[config.mk]
export PLATFORM = asap7
export DESIGN_NAME = rca_word_sequencer
export DESIGN_NICKNAME = d
export VERILOG_FILES = /design/src/rtl/rca_word_sequencer.sv
export SDC_FILE = /design/constraint.sdc
export NUM_CORES = 1
export LEC_CHECK = 0
export ABC_AREA = 1
export BUFFER_PORTS_ARGS = -buffer_cell BUFx4_ASAP7_75t_R
export CAP_MARGIN = 20
export CORE_MARGIN = 1.2
export CORE_UTILIZATION = 57
export CORNER = TC
export DETAILED_ROUTE_END_ITERATION = 10
export PLACE_DENSITY = 0.83
export SYNTH_ARGS = -nofsm -noshare
export SYNTH_HDL_FRONTEND = slang
export SYNTH_SLANG_ARGS = --single-unit
[constraint.sdc]
# times in ps, capacitances in fF
create_clock -name clk -period 620 [get_ports clk]
set_input_delay 62 -clock clk [delete_from_list [all_inputs] [get_ports clk]]
set_output_delay 62 -clock clk [all_outputs]
set_load 1 [all_outputs]
[src/rtl/rca_word_sequencer.sv]
// rca_word_sequencer: adds two N*WORDS-bit operands on one shared N-bit ripple-carry slice, one word per cycle
module rca #(
  parameter int N = 8
) (
  input  logic [N-1:0] a,
  input  logic [N-1:0] b,
  input  logic         cin,
  output logic [N-1:0] sum,
  output logic         cout
);
  logic [N:0] c;
  assign c[0] = cin;
  assign cout = c[N];
  for (genvar g = 0; g < N; g++) begin : g_bit
    assign sum[g]  = a[g] ^ b[g] ^ c[g];
    assign c[g+1] = (a[g] & b[g]) | (c[g] & (a[g] ^ b[g]));
  end
endmodule

module rca_word_sequencer #(
  parameter int N = 8,
  parameter int WORDS = 4,
  localparam int W = N * WORDS,
  localparam int IW = WORDS > 1 ? $clog2(WORDS) : 1
) (
  input  logic         clk,
  input  logic         rst_n,
  input  logic         start_valid,
  output logic         start_ready,
  input  logic [W-1:0] A_in,
  input  logic [W-1:0] B_in,
  input  logic         Cin,
  output logic [W-1:0] Sum_out,
  output logic         Cout_out,
  output logic         done_valid,
  input  logic         done_ready,
  output logic         busy
);
  typedef enum logic [1:0] {IDLE, RUN, DONE} state_t;
  state_t state, next;
  logic [W-1:0] a_q, b_q;
  logic carry_q;
  logic [IW-1:0] idx;
  logic [N-1:0] s;
  logic co;
  logic last;
  assign last = idx == IW'(WORDS - 1);
  rca #(.N(N)) u_rca (
    .a(a_q[N*idx +: N]),
    .b(b_q[N*idx +: N]),
    .cin(carry_q),
    .sum(s),
    .cout(co)
  );
  assign start_ready = state == IDLE;
  assign busy = state == RUN;
  assign done_valid = state == DONE;
  always_ff @(posedge clk) state <= !rst_n ? IDLE : next;
  always_comb begin
    next = state;
    next = state == IDLE ? (start_valid ? RUN : IDLE)
         : state == RUN  ? (last ? DONE : RUN)
         : (done_ready ? IDLE : DONE);
  end
  // Operands latch only on accept, so producer activity during RUN/DONE cannot disturb the result
  always_ff @(posedge clk) begin
    if (!rst_n) begin
      a_q <= '0;
      b_q <= '0;
      carry_q <= 1'b0;
      idx <= '0;
      Sum_out <= '0;
      Cout_out <= 1'b0;
    end else if (state == IDLE && start_valid) begin
      a_q <= A_in;
      b_q <= B_in;
      carry_q <= Cin;
      idx <= '0;
      Sum_out <= '0;
    end else if (state == RUN) begin
      Sum_out[N*idx +: N] <= s;
      carry_q <= co;
      if (last) Cout_out <= co;
      else idx <= idx + 1'b1;
    end
  end
endmodule

==> metrics.md <==
| Metric | Value |
|---|---|
| Status | `complete, but fails checks` |
| Violated checks | `max-slew violations` |
| Max-capacitance violation count | `0` |
| Syn_area_per_cell | `0.139 µm²` |
| Pleak | `76.9 nW` |
| Setup Total Neg Slack | `0 ps` |
| Clock Latency Late Sink | `65 ps` |
| PortBufs | `104` |
| Initial drt markers | `110` |
| Vias per Instance | `6.63` |
| Maximum fanout along the worst path | `14` |
| Synth top area cells | `DFFHQNx1 38%, OAI21x1 17%, AOI21x1 15%` |
| Commonest non-fill, non-tap cells in the layout | `113 x BUFx4, 112 x OAI21x1, 100 x DFFHQNx1` |
| Final min period | `588 ps` |
| Clk pin slew, worst setup/hold paths | `28 ps` |
| HPWL reported at the end of detailed placement | `1110 µm` |
| Max clock buf depth | `2` |
| Crit-path cells | `BUFx3 -> NOR2x1 -> BUFx3 -> AOI22x1 -> NAND2x1 -> FAx1 -> INVx1 -> FAx1 -> INVx1 -> FAx1 -> INVx1 -> FAx1 -> INVx1 -> FAx1 -> INVx1 -> FAx1 -> INVx1 -> NAND3x1 -> AOI21x1` |
| Drt first pass iters | `4` |
| Initial core utilization | `59.4%` |
| Vias | `4923` |
| Congestion Overflow GR | `0` |
| Share of cells above drive strength 1 | `23.7%` |
| Cell count after synthesis | `566` |
| Drc violations | `0` |
| FF-to-FF Start | `idx[1]$_SDFFE_PP0P_` |
| Cell area after synthesis | `78.5 µm²` |
| Clock Tree Root | `BUFx4` |
| Min-Delay Path Class | `primary input to flip-flop` |
| WL M4 | `103 µm` |
| Prevailing post-synth register cell | `DFFHQNx1` |
| Combinational power share | `22.8%` |
| RSZ-0062 raised after global routing | `false` |
| Worst Tran Pin Value | `358 ps` |
| Area growth, synth to finish | `15.5%` |
| CTS buffer count | `9` |
| Share of the synthesized area in the top cell type | `37.9%` |
| Synthesized Nets | `643` |
| Setup crit start kind | `flip-flop` |
| Cell internal pwr | `0.297 mW` |
| Pwr dens | `4760 nW/µm²` |
| Fmax | `1.70 GHz` |
| Reg power frac | `50.8%` |
| Skew final | `4.65 ps` |
| Most common cell after layout, fill and taps aside | `BUFx4` |
| CP startpoint | `idx[1]$_SDFFE_PP0P_` |
| Diodes inserted | `0` |
| First-pass GRT wire length | `2260 µm` |
| FFs w/ async S/R, synth | `0%` |
| Hold Vio Cnt, Final | `0` |
| Setup WS pre-CTS | `22.3 ps` |
| Nets | `730` |
| Slew Limit Fails | `47` |
| Crit path kind | `flip-flop to flip-flop` |
| Cell family with most CP delay | `buffers and inverters` |
| Sw Share | `31.2%` |
| Final worst slack | `32.2 ps` |
| Slew margin rel. | `-12.0%` |
| Core area | `132 µm²` |
| WL final | `1370 µm` |
| Hold_buf cts | `0` |
| WP buf/inv | `8` |
| CP Capture Type | `flip-flop` |
| Yosys synthesis warning count | `1` |
| Largest net degree at the start of global routing | `131` |
| Wire per inst | `1.85 µm` |
| Tcrit/Tclk final | `94.8%` |
| Leading area contributor after synthesis | `DFFHQNx1` |
| WP data required | `669 ps` |
| Synth unique cells | `22` |
| Switch Pwr | `0.134 mW` |
| IO Pins | `105` |
| Clock Power Share | `26.3%` |
| Register bit total from synthesis | `102` |
| WP data arrival | `636 ps` |
| FILL cells | `656` |
| Vias in the first global route | `4835` |
| WL M2 | `521 µm` |
| Std-Cell Rows | `42` |
| Seq/Total Area, Yosys | `37.9%` |
| TritonCTS clock tree | `done` |
| Crit path largest cell delay | `81 ps` |
| Hold Startpoint | `A_in[18]` |
| Routability cong. | `0.585` |
| Die Ht | `14.1 µm` |
| Die area | `200 µm²` |
| M3 wirelength from detailed routing | `685 µm` |
| H-tree depth | `3` |
| Die width | `14.1 µm` |
| Global-route usage over all layers | `8.72%` |
| Slowest stage cell, crit path | `DFFHQNx2` |
| Final antenna-violating net count | `0` |
| Clock sinks | `102` |
| Final Setup Violations | `0` |
| Peak supply drop | `0.00188 V` |
worst register-to-register path, stage by stage (launching register included):
cell and delay (ps):
DFFHQNx2 81, BUFx3 41, NOR2x1 32, BUFx3 46, AOI22x1 28, NAND2x1 17
FAx1 25, INVx1 17, FAx1 23, INVx1 19, FAx1 24, INVx1 19
FAx1 24, INVx1 17, FAx1 22, INVx1 18, FAx1 51, INVx1 33
NAND3x1 17, AOI21x1 17
Yosys cell counts (8+ instances only):
master and n:
INVx1 80, OAI21x1 112, BUFx2 9, NOR2x1 36
DFFHQNx1 102, NAND2x1 18, AOI22x1 15, BUFx3 16
NAND3x1 32, AOI21x1 98, BUFx6f 12, FAx1 8
metal layers:
layer | track usage [%] | vias up | part of all wire [%]
M6 | 0 | 0 | 0
M4 | 2.81 | 58 | 7.5
M5 | 2.81 | 0 | 4.7
M2 | 19.4 | 2633 | 38
M3 | 17.5 | 218 | 50
M1 | - | 2014 | -
M7 | 0 | - | 0
final timing paths:
check	depth (start not counted)	slack (ps)	to
setup reg to reg	19	32	Sum_out[31]$_SDFFE_PP0P_
hold reg to reg	1	53	b_q[17]$_SDFFE_PN0P_
hold / removal	3	22	a_q[18]$_SDFFE_PN0P_
setup / recovery	19	32	Sum_out[31]$_SDFFE_PP0P_
repair_timing:
action                     in CTS  in global routing
setup endpoints to repair       0                  4
setup buffers                   0                  1
gates resized for setup         0                  8
flip-flops by register name (all words and copies together), names as in the netlist:
register  flops
carry_q       1
b_q          32
Sum_out      32
a_q          32
Cout_out      1
state         2
idx           2
final cells by class:
cell class / count / area (µm²) / area share (%)
multi-input combinational: 336 / 40.5 / 44.7
inverter: 85 / 3.83 / 4.23
timing repair buffer: 119 / 12.2 / 13.4
sequential: 102 / 29.8 / 32.8
clock buffer: 15 / 1.79 / 1.98
tap: 84 / 2.45 / 2.70
clock inverter: 1 / 0.0729 / 0.0804
power by group through the flow:
stage / clock, mW / combinational (mW) / sequential (mW)
after floorplan: 0 / 0.0789 / 0.226
after global placement: 0 / 0.0967 / 0.227
after detailed placement: 0 / 0.0977 / 0.228
after CTS: 0.114 / 0.0977 / 0.219
after global routing: 0.119 / 0.103 / 0.220
final: 0.114 / 0.0985 / 0.219
logic make-up after synthesis:
group                    Yosys count  share of synthesized area, %
AND/OR/NAND/NOR                   96                          14.4
AO/OA/AOI/OAI                    232                          35.1
adder cells (fa/ha/maj)            8                          2.08
flip-flops                       102                          37.9
buffers and inverters            128                          10.6
per-stage QoR:
stage | cell area, µm² | hold slack (ps) | power (mW) | util, % | instances
final | 90.6 | 22.3 | 0.431 | 68.5 | 742
after CTS | 90.3 | 20.6 | 0.431 | 68.3 | 741
after detailed placement | 88.5 | 53.3 | 0.325 | 66.9 | 725
after floorplan | 78.5 | 51.3 | 0.305 | - | 566
after global placement | 88.5 | 53.2 | 0.324 | 66.9 | 725
after global routing | 90.6 | 19.2 | 0.442 | 68.5 | 742
Note: power is estimated with default switching activity, not from simulation.
